--- src/rtl/mc_control_pkg.sv ---
// Shared encodings for the multi-cycle MIPS control slice: opcodes, FSM states,
// ALU operation and ALU B-operand select codes.
package mc_control_pkg;

  localparam logic [5:0] OP_R   = 6'b000000;
  localparam logic [5:0] OP_LW  = 6'b100011;
  localparam logic [5:0] OP_SW  = 6'b101011;
  localparam logic [5:0] OP_BEQ = 6'b000100;
  localparam logic [5:0] OP_LUI = 6'b001111;

  typedef enum logic [3:0] {
    S_FETCH  = 4'd0,
    S_DECODE = 4'd1,
    S_MEMADR = 4'd2,
    S_MEMRD  = 4'd3,
    S_MEMWB  = 4'd4,
    S_MEMWR  = 4'd5,
    S_EXEC   = 4'd6,
    S_RWB    = 4'd7,
    S_BRANCH = 4'd8,
    S_LUIEX  = 4'd9,
    S_LUIWB  = 4'd10
  } state_t;

  localparam logic [1:0] ALU_ADD   = 2'b00;
  localparam logic [1:0] ALU_SUB   = 2'b01;
  localparam logic [1:0] ALU_FUNCT = 2'b10;
  localparam logic [1:0] ALU_LUI   = 2'b11;

  localparam logic [1:0] SRCB_RT      = 2'b00;
  localparam logic [1:0] SRCB_FOUR    = 2'b01;
  localparam logic [1:0] SRCB_IMM     = 2'b10;
  localparam logic [1:0] SRCB_IMM_SH2 = 2'b11;

  typedef struct packed {
    logic is_r;
    logic is_lw;
    logic is_sw;
    logic is_beq;
    logic is_lui;
    logic is_illegal;
  } op_dec_t;

  // States that issue a memory access and therefore wait on mem_ready.
  function automatic logic is_mem_state(input state_t s);
    return (s == S_FETCH) || (s == S_MEMRD) || (s == S_MEMWR);
  endfunction

endpackage

--- src/rtl/mc_control_op_decode.sv ---
// Opcode classifier: exact compares to a one-hot instruction class.
// Also used by the instruction tracer.
module mc_op_decode
  import mc_control_pkg::*;
(
  input  logic [5:0] i_op,
  output op_dec_t    o_dec
);

  always_comb begin
    o_dec            = '0;
    o_dec.is_r       = (i_op == OP_R);
    o_dec.is_lw      = (i_op == OP_LW);
    o_dec.is_sw      = (i_op == OP_SW);
    o_dec.is_beq     = (i_op == OP_BEQ);
    o_dec.is_lui     = (i_op == OP_LUI);
    o_dec.is_illegal = !(o_dec.is_r | o_dec.is_lw | o_dec.is_sw |
                         o_dec.is_beq | o_dec.is_lui);
  end

endmodule

--- src/rtl/mc_control.sv ---
// Multi-cycle control FSM for the shared-memory MIPS datapath (R, lw, sw, beq, lui)
// with memory ready handshake, wait-state timeout and per-instruction retire strobe.
module mc_control
  import mc_control_pkg::*;
#(
  parameter int unsigned WAIT_MAX = 15,
  parameter int unsigned CNT_W    = 8
) (
  input  logic       clk,
  input  logic       rst_n,
  input  logic [5:0] op,
  input  logic       mem_ready,
  output logic       PCWrite,
  output logic       PCWriteCond,
  output logic       IorD,
  output logic       MemRead,
  output logic       MemWrite,
  output logic       IRWrite,
  output logic       MemtoReg,
  output logic       RegDst,
  output logic       RegWrite,
  output logic       ALUSrcA,
  output logic [1:0] ALUSrcB,
  output logic       PCSource,
  output logic [1:0] ALUctr,
  output logic       instr_done,
  output logic       illegal_op,
  output logic       mem_err,
  output logic [3:0] state_dbg
);

  state_t           r_state;
  state_t           w_next;
  logic [CNT_W-1:0] r_cnt;
  op_dec_t          w_dec;
  logic             w_wait;
  logic             w_timeout;

  mc_op_decode u_dec (
    .i_op  (op),
    .o_dec (w_dec)
  );

  assign w_wait    = is_mem_state(r_state) && !mem_ready;
  assign w_timeout = w_wait && (r_cnt == CNT_W'(WAIT_MAX));
  assign state_dbg = r_state;

  // A timeout in FETCH keeps the state, so it clears the counter explicitly.
  always_ff @(posedge clk) begin
    if (!rst_n) begin
      r_state <= S_FETCH;
      r_cnt   <= '0;
    end else begin
      r_state <= w_next;
      if ((w_next != r_state) || w_timeout)
        r_cnt <= '0;
      else if (w_wait)
        r_cnt <= r_cnt + CNT_W'(1);
    end
  end

  always_comb begin
    w_next      = r_state;
    PCWrite     = 1'b0;
    PCWriteCond = 1'b0;
    IorD        = 1'b0;
    MemRead     = 1'b0;
    MemWrite    = 1'b0;
    IRWrite     = 1'b0;
    MemtoReg    = 1'b0;
    RegDst      = 1'b0;
    RegWrite    = 1'b0;
    ALUSrcA     = 1'b0;
    ALUSrcB     = SRCB_RT;
    PCSource    = 1'b0;
    ALUctr      = ALU_ADD;
    instr_done  = 1'b0;
    illegal_op  = 1'b0;
    mem_err     = 1'b0;

    case (r_state)
      S_FETCH: begin
        MemRead = 1'b1;
        ALUSrcB = SRCB_FOUR;
        IRWrite = mem_ready;
        PCWrite = mem_ready;
        if (mem_ready)
          w_next = S_DECODE;
        else if (w_timeout)
          mem_err = 1'b1;
      end
      S_DECODE: begin
        ALUSrcB = SRCB_IMM_SH2;
        if (w_dec.is_lw || w_dec.is_sw) w_next = S_MEMADR;
        else if (w_dec.is_r)            w_next = S_EXEC;
        else if (w_dec.is_beq)          w_next = S_BRANCH;
        else if (w_dec.is_lui)          w_next = S_LUIEX;
        else begin
          illegal_op = 1'b1;
          w_next     = S_FETCH;
        end
      end
      S_MEMADR: begin
        ALUSrcA = 1'b1;
        ALUSrcB = SRCB_IMM;
        if (w_dec.is_lw)      w_next = S_MEMRD;
        else if (w_dec.is_sw) w_next = S_MEMWR;
        else                  w_next = S_FETCH;
      end
      S_MEMRD: begin
        MemRead = 1'b1;
        IorD    = 1'b1;
        if (mem_ready) w_next = S_MEMWB;
        else if (w_timeout) begin
          mem_err = 1'b1;
          w_next  = S_FETCH;
        end
      end
      S_MEMWB: begin
        RegWrite   = 1'b1;
        MemtoReg   = 1'b1;
        instr_done = 1'b1;
        w_next     = S_FETCH;
      end
      S_MEMWR: begin
        MemWrite = 1'b1;
        IorD     = 1'b1;
        if (mem_ready) begin
          instr_done = 1'b1;
          w_next     = S_FETCH;
        end else if (w_timeout) begin
          mem_err = 1'b1;
          w_next  = S_FETCH;
        end
      end
      S_EXEC: begin
        ALUSrcA = 1'b1;
        ALUctr  = ALU_FUNCT;
        w_next  = S_RWB;
      end
      S_RWB: begin
        RegWrite   = 1'b1;
        RegDst     = 1'b1;
        instr_done = 1'b1;
        w_next     = S_FETCH;
      end
      S_BRANCH: begin
        ALUSrcA     = 1'b1;
        ALUctr      = ALU_SUB;
        PCWriteCond = 1'b1;
        PCSource    = 1'b1;
        instr_done  = 1'b1;
        w_next      = S_FETCH;
      end
      S_LUIEX: begin
        ALUSrcA = 1'b1;
        ALUSrcB = SRCB_IMM;
        ALUctr  = ALU_LUI;
        w_next  = S_LUIWB;
      end
      S_LUIWB: begin
        RegWrite   = 1'b1;
        instr_done = 1'b1;
        w_next     = S_FETCH;
      end
      default: w_next = S_FETCH;
    endcase

    // Reset masks every strobe so an abandoned access never writes.
    if (!rst_n) begin
      PCWrite     = 1'b0;
      PCWriteCond = 1'b0;
      IorD        = 1'b0;
      MemRead     = 1'b0;
      MemWrite    = 1'b0;
      IRWrite     = 1'b0;
      MemtoReg    = 1'b0;
      RegDst      = 1'b0;
      RegWrite    = 1'b0;
      ALUSrcA     = 1'b0;
      ALUSrcB     = '0;
      PCSource    = 1'b0;
      ALUctr      = '0;
      instr_done  = 1'b0;
      illegal_op  = 1'b0;
      mem_err     = 1'b0;
    end
  end

endmodule

--- config.mk ---
export PLATFORM = ihp-sg13g2
export DESIGN_NAME = mc_control
export DESIGN_NICKNAME = d
export VERILOG_FILES = /design/src/rtl/mc_control_pkg.sv /design/src/rtl/mc_control_op_decode.sv /design/src/rtl/mc_control.sv
export SDC_FILE = /design/constraint.sdc
export NUM_CORES = 1
export LEC_CHECK = 0
export ABC_CLOCK_PERIOD_IN_PS = 1120
export BUFFER_PORTS_ARGS = -buffer_cell sg13g2_buf_2
export CORE_UTILIZATION = 23
export DETAILED_ROUTE_END_ITERATION = 16
export GPL_TIMING_DRIVEN = 0
export PLACE_DENSITY = 0.52
export SYNTH_ARGS = -nofsm -noshare
export SYNTH_HDL_FRONTEND = slang
export SYNTH_SLANG_ARGS = --single-unit
--- constraint.sdc ---
create_clock -name clk -period 1.12 [get_ports clk]
set_input_delay 0.224 -clock clk [delete_from_list [all_inputs] [get_ports clk]]
set_output_delay 0.224 -clock clk [all_outputs]
set_load 0.05 [all_outputs]
# Word level (Yosys, flattened, before mapping)
# Index checks and enable logic that the tools add are counted.
# totals
register_bits	12
input_bits	9
out_inout_bits	22
elab_cells	83
# op_classes
addsub	1
n_eq_ne	16
muxes	46
n_bitwise	1
reduce_logical	17
# ops
operator	count
4-bit 2-to-1 mux	8
1-bit 2-to-1 mux	30
4-bit case mux with 7 select lines	1
4-bit by 3-bit == test with 1-bit output (second input constant)	4
4-bit == test (second input constant)	3
6-bit == test (second input constant)	2
2-bit case mux with 3 select lines	2
8-bit by 1-bit adder with 8-bit output (second input constant)	1
4-bit by 2-bit == test with 1-bit output (second input constant)	2
8-bit by 4-bit == test with 1-bit output (second input constant)	1
2-bit OR reduction	4
4-bit OR reduction	2
6-bit by 3-bit == test with 1-bit output (second input constant)	1
6-bit by 4-bit == test with 1-bit output (second input constant)	1
6-bit zero test	1
3-bit 2-to-1 mux	2
3-bit OR reduction	2
4-bit by 1-bit == test with 1-bit output (second input constant)	1
4-bit zero test	1
1-bit logical OR	4
2-bit 2-to-1 mux	2
4-bit inequality test	1
1-bit logical AND	2
1-bit case mux with 2 select lines	1
other kinds (2)	2

# Logic depth before layout (Yosys ltp)
# Gate-level depths: netlist of run 1.
# depth
depth_word	11
mapped_depth	7
ltp_nobuf	5

# Cells and area by module
# A second synthesis of run 1 with hierarchy kept.
# unflattened
cells_unflattened	163
area_unflattened_um2	2231.6
# modules_own_cells
module	n_inst	cells_per_inst	area_per_inst_um2	seq_area_each_um2
mc_control	1	146	2077.4	587.9
mc_op_decode	1	17	154.2	0.0

# Worst setup path after synthesis of run 1
# No wires, ideal clock.
# synth_timing
path_type	reg2out
startpoint	register r_state[1] (netlist: state_dbg[1])
endpoint	output port PCWrite
t_arrival_ps	1652
required_time_ps	896
setup_slack_ps	-756
path_stages_with_launch	6
n_path_buf	2
cell_sequence	dfrbpq_1 buf_8 inv_1 nand2_1 nor4_1 buf_1
# synth_via
elab_chain_cells	3
# synth_lines
item	line_no	text
from (decl)	mc_control.sv:32	state_t r_state;
from (signal assigned)	mc_control.sv:54	r_state <= w_next;
4-bit zero test	n/a	
1-bit 2-to-1 mux (2 in a row)	n/a	
to (decl)	mc_control.sv:13	output logic PCWrite,
# No other way between the ends.

# Worst setup path in the final report of run 1
# layout_timing
startpoint	register r_state[1] (netlist: state_dbg[1])
endpoint	output port PCWrite
# layout_via
elab_chain_cells	3
# layout_lines
item	line_no	text
4-bit zero test	mc_control.sv:81	case (r_state)
1-bit 2-to-1 mux	mc_control.sv:81	
1-bit 2-to-1 mux	mc_control.sv:170	if (!rst_n) begin
# No other way between the ends.

==> results of run 1 <==
cell type report:
class | instances | share of cell area
buffer | 9 | 0.0435
clock buffer | 4 | 0.0135
inverter | 4 | 0.00918
multi-input combinational | 127 | 0.400
sequential | 12 | 0.158
tie | 12 | 0.0232
timing repair buffer | 88 | 0.352
worst register-to-register path, stage by stage, from the launching register on:
cell	delay (ns)
dfrbpq_2	0.22
buf_8	0.08
buf_16	0.07
buf_8	0.06
nor2b_2	0.13
buf_1	0.10
a21oi_2	0.04
o21ai_1	0.10
nand4_1	0.18
buf_4	0.16
nor4_2	0.15
stage by stage:
step	setup WS, ns	setup TNS (ns)	hold slack (ns)	power (W)
after CTS	-0.307	-6.10	0.278	0.000979
after detailed placement	-0.753	-9.28	0.339	0.000738
after global routing	-0.410	-8.96	0.290	0.00103
after global placement	-0.467	-4.23	0.341	0.000735
final	-0.336	-7.09	0.285	0.000992
after floorplan	-0.274	-1.79	0.323	0.000694
Yosys cell counts (all sizes together) (6+ instances only):
library cell	number
nand2	9
xor2	9
nor3	7
nor4	13
a21oi	8
nor2b	9
o21ai	6
nand2b	7
nor2	22
nand3	7
buf	11
nand4	8
dfrbpq	12
routing by layer:
metal / share of wire / GRT usage
Metal5: 0 / 0
Metal3: 0.39 / 0.0729
Metal4: 0.044 / 0
Metal2: 0.57 / 0.149
worst max-delay path by stage:
stage | startpoint | endpoint | slack [ns] | depth (start not counted)
2_1_floorplan | state_dbg[1] | PCWrite | -0.27 | 5
3_5_place_dp | state_dbg[1] | mem_err | -0.75 | 9
6_report | state_dbg[1] | PCWrite | -0.34 | 9
3_3_place_gp | mem_ready | mem_err | -0.47 | 7
5_1_grt | state_dbg[1] | r_cnt[7] | -0.41 | 9
4_1_cts | state_dbg[1] | mem_err | -0.31 | 8
sequential cells by signal, indices dropped and copies added, names as in the netlist:
register   count
state_dbg      4
r_cnt          8
placed cells by master (no fill, tap or decap), drive strengths merged, types with 2 or more instances in the layout:
cell    instances
a221oi          4
buf           101
a22oi           2
xor2            9
and2            5
a21o            2
nor4           13
nor3            7
o21ai           6
dfrbpq         12
tiehi          12
nand2           9
or2             4
and3            2
a21oi           8
inv             4
nor2b           9
nand2b          7
nand3           7
nor2           22
nand4           8
cell families after synthesis:
family | after synthesis
simple gates | 95
flops | 12
xor+xnor | 9
mux | 1
other cells | 1
compound gates | 22
buf+inv | 15
timing repair:
action / CTS / global route
hold buffers: 0 / 0
endpoints found under the setup margin: 29 / 29
resized for setup: 81 / 31
setup buffers: 38 / 22
pin swaps: 13 / 21
where the power goes:
part,switching [W],internal [W]
sequential,0.00000380,0.000587
combinational,0.000105,0.0000885
clock,0.0000987,0.000109
==> results.json, run 1 <==
{
  "fin_skew_ns": 0.00133,
  "r2r-end": "r_cnt[7]",
  "crit_fanout": 4,
  "finalHoldViolations": 0,
  "synth_simple_gate_area_frac": 0.439,
  "ir_drop_mv": 8.88,
  "cpMaxStageDelayCell": "dfrbpq_2",
  "run_status": "finished with violations",
  "regArea_sq_um": 595,
  "slew-limit-headroom": 0.909,
  "setup_ws_ns": -0.336,
  "synth.area.top_cells": "dfrbpq_1, nor2_1, nor4_1, xor2_1, nand4_1",
  "synthMuxAreaShare": 0.00911,
  "row_count": 24,
  "wl_metal3_um": 2410,
  "die_y_um": 128,
  "grt_overflow_total": 0,
  "crit_family": "buffers and inverters",
  "track_usage": 0.0531,
  "drc_errors": 0,
  "violations": "setup timing",
  "io_pins": 31,
  "whs_path_depth": 3,
  "worst-endpoint-arrival_ns": 1.23,
  "synth_area_leader_cell": "dfrbpq_1",
  "fp.dieW_um": 128,
  "yosysWarnings": 1,
  "dp.cells": 202,
  "netlist.area_leader.share": 0.295,
  "period_needed_ns": 1.46,
  "area_growth_pct": 88.5,
  "final_max_slew_viol_count": 0,
  "htree_levels": 1,
  "syn_area_per_cell_sq_um": 12.9,
  "tritoncts": "built",
  "worstMarginPinSlew_ns": 0.229,
  "path_cells": "buf_8, buf_16, buf_8, buf_16, inv_8, nand2_2, nor4_2, buf_4, buf_16",
  "start_util": 0.237,
  "core_area_sq_mm": 0.00840,
  "synth_cell_type_count": 28,
  "cts_buffers": 3,
  "place_congestion": 0.486,
  "drv_fanout": 0,
  "hpwlAfterDp_um": 3800,
  "grt_max_degree": 9,
  "finalCritPeriodShare": 1.30,
  "synth_flop_cell": "dfrbpq_1",
  "wl_metal2_um": 3560,
  "numPortBuffers": 30,
  "drt-total-wl_um": 6240,
  "multiInputGateArea_sq_mm": 0.00150,
  "synth_compound_area_frac": 0.117,
  "start_kind": "register",
  "clk_pin_slew_ns": 0.05,
  "maxCapViolations": 0,
  "synth-seq-cells": 12,
  "ys_seq_area_frac": 0.295,
  "cts_root_buf": "buf_4",
  "synthesis.area_sq_mm": 0.00199,
  "taps": 0,
  "drt_iter0_drc": 103,
  "grt_setup_unrepaired": "true",
  "fin_util": 0.447,
  "drive_gt1_frac": 0.461,
  "grt_pass1_wl_um": 9900,
  "cts_sinks": 12,
  "cp-end-kind": "output pin",
  "critPathMostFrequentCell": "buf_16",
  "clk_path_buf_depth": 2,
  "r2r_slack_ns": -0.31,
  "die_area_sq_mm": 0.0164,
  "vias_per_cell": 5.84,
  "cpPeakStageDelay_ns": 0.21,
  "placed_area_sq_mm": 0.00256,
  "synth_comb_area_leader": "simple AND/OR/NAND/NOR gates",
  "whs_endpoint": "state_dbg[3]",
  "instances_no_fill": 256,
  "finalSetupViolations": 29,
  "num_vias": 1495,
  "fmax_ghz": 0.687,
  "min_path_type": "in2reg",
  "grt_pass1_vias": 1532,
  "critical_path_class": "reg2out",
  "fin_nets": 266,
  "r2r_start": "state_dbg[1]",
  "crit_buf_inv": 7,
  "postSynthCellCount": 155,
  "antenna_left": 0,
  "pwr_density_cell_mw_per_mm2": 264,
  "fin_area_sq_mm": 0.00376,
  "required_ns": 0.90,
  "fillers": 503,
  "clk_latency_ns": 0.17,
  "hp-start": "rst_n",
  "metal4WireLength_um": 276,
  "leakagePower_nw": 330,
  "wl_per_cell_um": 24.4,
  "antenna_found_initial": 0,
  "yosys.area_share.xor_xnor": 0.0656,
  "reg2regPathDepth": 10,
  "dr.pass1.iters": 4,
  "antenna-diode-count": 0
}
Power figures use the tool's default switching activity.
==> run 2: changes to the inputs <==
--- a/config.mk
+++ b/config.mk
@@ -9,8 +9,10 @@
 export BUFFER_PORTS_ARGS = -buffer_cell sg13g2_buf_2
 export CORE_UTILIZATION = 23
 export DETAILED_ROUTE_END_ITERATION = 16
+export GPL_ROUTABILITY_DRIVEN = 1
 export GPL_TIMING_DRIVEN = 0
 export PLACE_DENSITY = 0.52
 export SYNTH_ARGS = -nofsm -noshare
 export SYNTH_HDL_FRONTEND = slang
+export SYNTH_HIERARCHICAL = 1
 export SYNTH_SLANG_ARGS = --single-unit
==> run 2 against run 1 <==
Net effect:
- the run still ends with setup timing unresolved
- routed wire length up 4.5%
- power up 8.6%
- core utilization down 0.55 points
- cell count up 3.5%
- global-route usage down 0.73 points
- via count up 2.9%
- design area up 7.7%
- critical path depth up 1
- register-to-register slack better by 0.20 ns
==> results.json, run 2 <==
{
  "power_w": 0.00108,
  "cts_root_buf": "buf_4",
  "crit_family": "buffers and inverters",
  "grt_pass1_vias": 1489,
  "place_congestion": 0.460,
  "final_common_cell": "buf_1",
  "grt_setup_unrepaired": "true",
  "numPortBuffers": 30,
  "fin_setup_tns_ns": -3.21,
  "cts-hold-fix-buffers": 0,
  "crit_fanout": 5,
  "cpMaxStageDelayCell": "dfrbpq_2",
  "run_status": "finished with violations",
  "finalCritPeriodShare": 1.16,
  "fillers": 541,
  "cts_buffers": 3,
  "slew-limit-headroom": 0.925,
  "fin_nets": 275,
  "fin_skew_ns": 0.00169,
  "pwr_density_cell_mw_per_mm2": 266,
  "track_usage": 0.0459,
  "vias_per_cell": 5.81,
  "postSynthCellCount": 158,
  "setup_ws_ns": -0.176,
  "area_growth_pct": 85.1,
  "whs_ns": 0.354,
  "instances_no_fill": 265,
  "row_count": 25,
  "grt_pass1_wl_um": 9300,
  "min_path_type": "reg2reg",
  "critical_path_class": "reg2out",
  "start_util": 0.238,
  "taps": 0,
  "dp.cells": 205,
  "cts_sinks": 12,
  "antenna_left": 0,
  "syn_area_per_cell_sq_um": 13.8,
  "die_area_sq_mm": 0.0175,
  "violations": "setup timing",
  "num_vias": 1539,
  "clk_path_buf_depth": 2,
  "grt_overflow_total": 0,
  "required_ns": 0.90,
  "fmax_ghz": 0.772,
  "finalHoldViolations": 0,
  "worst-endpoint-arrival_ns": 1.07,
  "path_cells": "buf_8, buf_16, buf_2, buf_8, inv_4, nor2_2, nor2_2, a22oi_1, nor2_2, buf_8",
  "drive_gt1_frac": 0.532,
  "antenna_found_initial": 0,
  "period_needed_ns": 1.30,
  "tritoncts": "built",
  "drt-total-wl_um": 6520,
  "clk_latency_ns": 0.17,
  "grt_max_degree": 9,
  "cpPeakStageDelay_ns": 0.20,
  "yosysWarnings": 4,
  "maxCapViolations": 0,
  "io_pins": 31,
  "hpwlAfterDp_um": 3870,
  "synthesis.area_sq_mm": 0.00218,
  "antenna-diode-count": 0,
  "ir_drop_mv": 2.48,
  "core_area_sq_mm": 0.00916,
  "final_max_slew_viol_count": 0,
  "dr.pass1.iters": 4,
  "worstMarginPinSlew_ns": 0.189,
  "fp.dieW_um": 132,
  "die_y_um": 132,
  "finalSetupViolations": 26,
  "crit_buf_inv": 6,
  "cp-end-kind": "output pin",
  "leakagePower_nw": 365,
  "htree_levels": 1,
  "clk_pin_slew_ns": 0.05,
  "wl_per_cell_um": 24.6,
  "max_flop_register": "r_cnt",
  "drt_iter0_drc": 140,
  "largest_reg_flops": 8,
  "drv_fanout": 0,
  "fin_util": 0.441,
  "start_kind": "register",
  "drc_errors": 0,
  "mostFrequentLayoutCells": "buf_1, buf_8, nor3_2"
}
==> run 2: worst reg2reg max path: cells and delay by family (launching register included) <==
kind	cells	stage delay, ns
buf+inv	4	0.37
flops	1	0.20
simple gates	5	0.54
==> run 2: worst paths after layout <==
kind	startpoint	depth (start not counted)	end	slack, ns
worst max-delay path	state_dbg[1]	10	RegWrite	-0.18
worst min-delay path	r_cnt[3]	2	r_cnt[3]	0.35
worst max register to register	state_dbg[1]	9	r_cnt[7]	-0.11
worst min register to register	r_cnt[3]	2	r_cnt[3]	0.35
==> run 2: layout make-up <==
cell class / count / area, sq um / area share
plain buffers: 10 / 261 / 0.0646
clock buffers: 4 / 50.8 / 0.0126
inverters: 7 / 56.2 / 0.0139
multi-input cells: 127 / 1590 / 0.394
flip-flops and latches: 12 / 595 / 0.147
tie cells: 12 / 87.1 / 0.0215
repair buffers: 93 / 1400 / 0.346
==> run 2: through the flow <==
stage / setup slack, ns / cell area (sq um)
6_report: -0.176 / 4040
5_1_grt: -0.242 / 4040
4_1_cts: -0.162 / 3740
3_5_place_dp: -0.351 / 2720
3_3_place_gp: -0.289 / 2680
2_1_floorplan: -0.337 / 2410
==> run 2: metal layers <==
layer | share of wire | routed length, um | global-route usage
Metal2 | 0.54 | 3550 | 0.125
Metal3 | 0.39 | 2570 | 0.0658
Metal4 | 0.061 | 397 | 0.000807
Metal5 | 0 | 0 | 0
==> run 2: timing repair <==
action / in CTS / in global routing
setup buffers: 51 / 15
cloned: 0 / 0
setup endpoints to repair: 28 / 28
pin swaps: 35 / 37
gates resized for setup: 87 / 38
==> run 2: report_power, final <==
group | internal, W | total (W) | switching (W)
Sequential | 0.000586 | 0.000590 | 0.00000449
Combinational | 0.000144 | 0.000280 | 0.000136
Clock | 0.000109 | 0.000207 | 0.0000982
Total | 0.000839 | 0.00108 | 0.000238
==> run 3: changes to the inputs <==
--- a/config.mk
+++ b/config.mk
@@ -7,11 +7,11 @@
 export LEC_CHECK = 0
 export ABC_CLOCK_PERIOD_IN_PS = 1120
 export BUFFER_PORTS_ARGS = -buffer_cell sg13g2_buf_2
-export CORE_UTILIZATION = 23
+export CORE_UTILIZATION = 40
 export DETAILED_ROUTE_END_ITERATION = 16
 export GPL_ROUTABILITY_DRIVEN = 1
 export GPL_TIMING_DRIVEN = 0
-export PLACE_DENSITY = 0.52
+export PLACE_DENSITY = 0.74
 export SYNTH_ARGS = -nofsm -noshare
 export SYNTH_HDL_FRONTEND = slang
 export SYNTH_HIERARCHICAL = 1
==> run 3 against run 2 <==
Net effect:
- the run still ends with setup timing unresolved
- via count up 14%
- clock power about the same
- core utilization up 31 points
- register-to-register slack worse by 0.13 ns
- fmax down 12%
- critical path type is now in2reg
- largest power group unchanged
- highest routed layer is now Metal5
==> results.json, run 3 (same netlist as run 2, synthesis figures left out) <==
{
  "run_status": "finished with violations",
  "violations": "setup timing",
  "whs_path_depth": 2,
  "r2r-end": "r_cnt[2]",
  "max_flop_register": "r_cnt",
  "hp-start": "r_cnt[3]",
  "cts_root_buf": "buf_4",
  "maxCapViolations": 0,
  "placed_area_sq_mm": 0.00272,
  "worstMarginPinSlew_ns": 0.304,
  "wl_metal2_um": 4090,
  "die_y_um": 109,
  "drc_errors": 0,
  "critical_path_class": "in2reg",
  "drv_fanout": 0,
  "antenna_left": 0,
  "hpwlAfterDp_um": 3640,
  "drt-total-wl_um": 8270,
  "leakagePower_nw": 138,
  "taps": 0,
  "wl_per_cell_um": 31.3,
  "reg2regPathDepth": 8,
  "drive_gt1_frac": 0.473,
  "final_max_slew_viol_count": 0,
  "pwr_density_cell_mw_per_mm2": 271,
  "grt_max_degree": 9,
  "vias_per_cell": 6.65,
  "die_area_sq_mm": 0.0119,
  "clk_latency_ns": 0.18,
  "io_pins": 31,
  "clk_path_buf_depth": 2,
  "crit_fanout": 8,
  "numPortBuffers": 30,
  "cts_buffers": 3,
  "grt_pass1_wl_um": 10200,
  "whs_endpoint": "r_cnt[3]",
  "row_count": 19,
  "grt_setup_unrepaired": "true",
  "min_path_type": "reg2reg",
  "fmax_ghz": 0.682,
  "clk_pin_slew_ns": 0.05,
  "fillers": 193,
  "fp.dieW_um": 109,
  "final_common_cell": "buf_1",
  "grt_pass1_vias": 1522,
  "fin_skew_ns": 0.000717,
  "required_ns": 1.17,
  "finalHoldViolations": 0,
  "largest_reg_flops": 8,
  "r2r_start": "state_dbg[3]",
  "fin_nets": 274,
  "dr.pass1.iters": 4,
  "r2r_slack_ns": -0.24,
  "antenna_found_initial": 0,
  "start_kind": "input pin",
  "htree_levels": 1,
  "place_congestion": 0.502,
  "fin_area_sq_mm": 0.00395,
  "slew-limit-headroom": 0.879,
  "antenna-diode-count": 0,
  "ir_drop_mv": 1.85,
  "power_w": 0.00107,
  "cts_sinks": 12,
  "worst-endpoint-arrival_ns": 1.51,
  "tritoncts": "built",
  "metal4WireLength_um": 1320,
  "drt_iter0_drc": 194,
  "area_growth_pct": 80.6,
  "start_util": 0.414,
  "wl_metal3_um": 2850,
  "track_usage": 0.0758,
  "grt_overflow_total": 0,
  "period_needed_ns": 1.47,
  "finalSetupViolations": 28,
  "cp-end-kind": "register",
  "finalCritPeriodShare": 1.31,
  "num_vias": 1756,
  "mostFrequentLayoutCells": "buf_1, buf_8, nor3_2",
  "setup_ws_ns": -0.346,
  "core_area_sq_mm": 0.00527
}
[run 3: worst max-delay path: stages]
cell and delay (ns):
buf_2 0.08, or2_1 0.16, nor4_1 0.29, nor2b_1 0.19, and4_1 0.20, nor3_2 0.05, and3_1 0.11, buf_8 0.10
nor3_2 0.10
[run 3: final cells by class]
| cell class | instances | area, sq um | area share |
|---|---|---|---|
| tie | 12 | 87.1 | 0.0221 |
| timing repair buffer | 93 | 1370 | 0.346 |
| buffer | 9 | 238 | 0.0602 |
| multi-input combinational | 127 | 1550 | 0.394 |
| clock buffer | 4 | 50.8 | 0.0129 |
| sequential | 12 | 595 | 0.151 |
| inverter | 7 | 56.2 | 0.0143 |
[run 3: metrics by stage]
step / TNS (ns) / util / setup slack [ns] / cells / hold WS (ns)
5_1_grt: -6.68 / 0.748 / -0.363 / 264 / 0.361
6_report: -5.47 / 0.748 / -0.346 / 264 / 0.349
4_1_cts: -2.82 / 0.695 / -0.164 / 252 / 0.292
2_1_floorplan: -2.09 / - / -0.337 / 169 / 0.316
3_3_place_gp: -2.62 / 0.508 / -0.291 / 199 / 0.336
3_5_place_dp: -6.42 / 0.516 / -0.362 / 205 / 0.339
[run 3: report_power, final]
part | internal [W] | switching, W
clock network | 0.000109 | 0.0000980
registers | 0.000586 | 0.00000539
logic | 0.000126 | 0.000145
total | 0.000821 | 0.000248
[run 3: how the worst max path moves through the flow]
| stage | start | to | slack [ns] | cells after the start |
|---|---|---|---|---|
| floorplan | state_dbg[2] | PCWriteCond | -0.34 | 5 |
| global placement | op[2] | r_cnt[0] | -0.29 | 10 |
| detailed placement | state_dbg[0] | MemRead | -0.36 | 8 |
| CTS | state_dbg[2] | MemtoReg | -0.16 | 7 |
| global route | op[2] | r_cnt[2] | -0.36 | 11 |
| finish | op[4] | r_cnt[2] | -0.35 | 9 |
[run 3: routing by layer]
metal | vias up | global-route usage | share of wire
Metal5 | - | 0 | 0.00073
Metal2 | 838 | 0.214 | 0.49
Metal1 | 759 | - | -
Metal3 | 153 | 0.0951 | 0.34
Metal4 | 6 | 0.0129 | 0.16
[run 3: repair_timing]
| item | 4_1_cts | 5_1_grt |
|---|---|---|
| hold buffers | 0 | 0 |
| setup buffers | 46 | 17 |
| cloned | 0 | 0 |
| setup endpoints to repair | 28 | 29 |
| resized for setup | 81 | 29 |
| pin swaps | 31 | 22 |
| hold endpoints to repair | 0 | 0 |
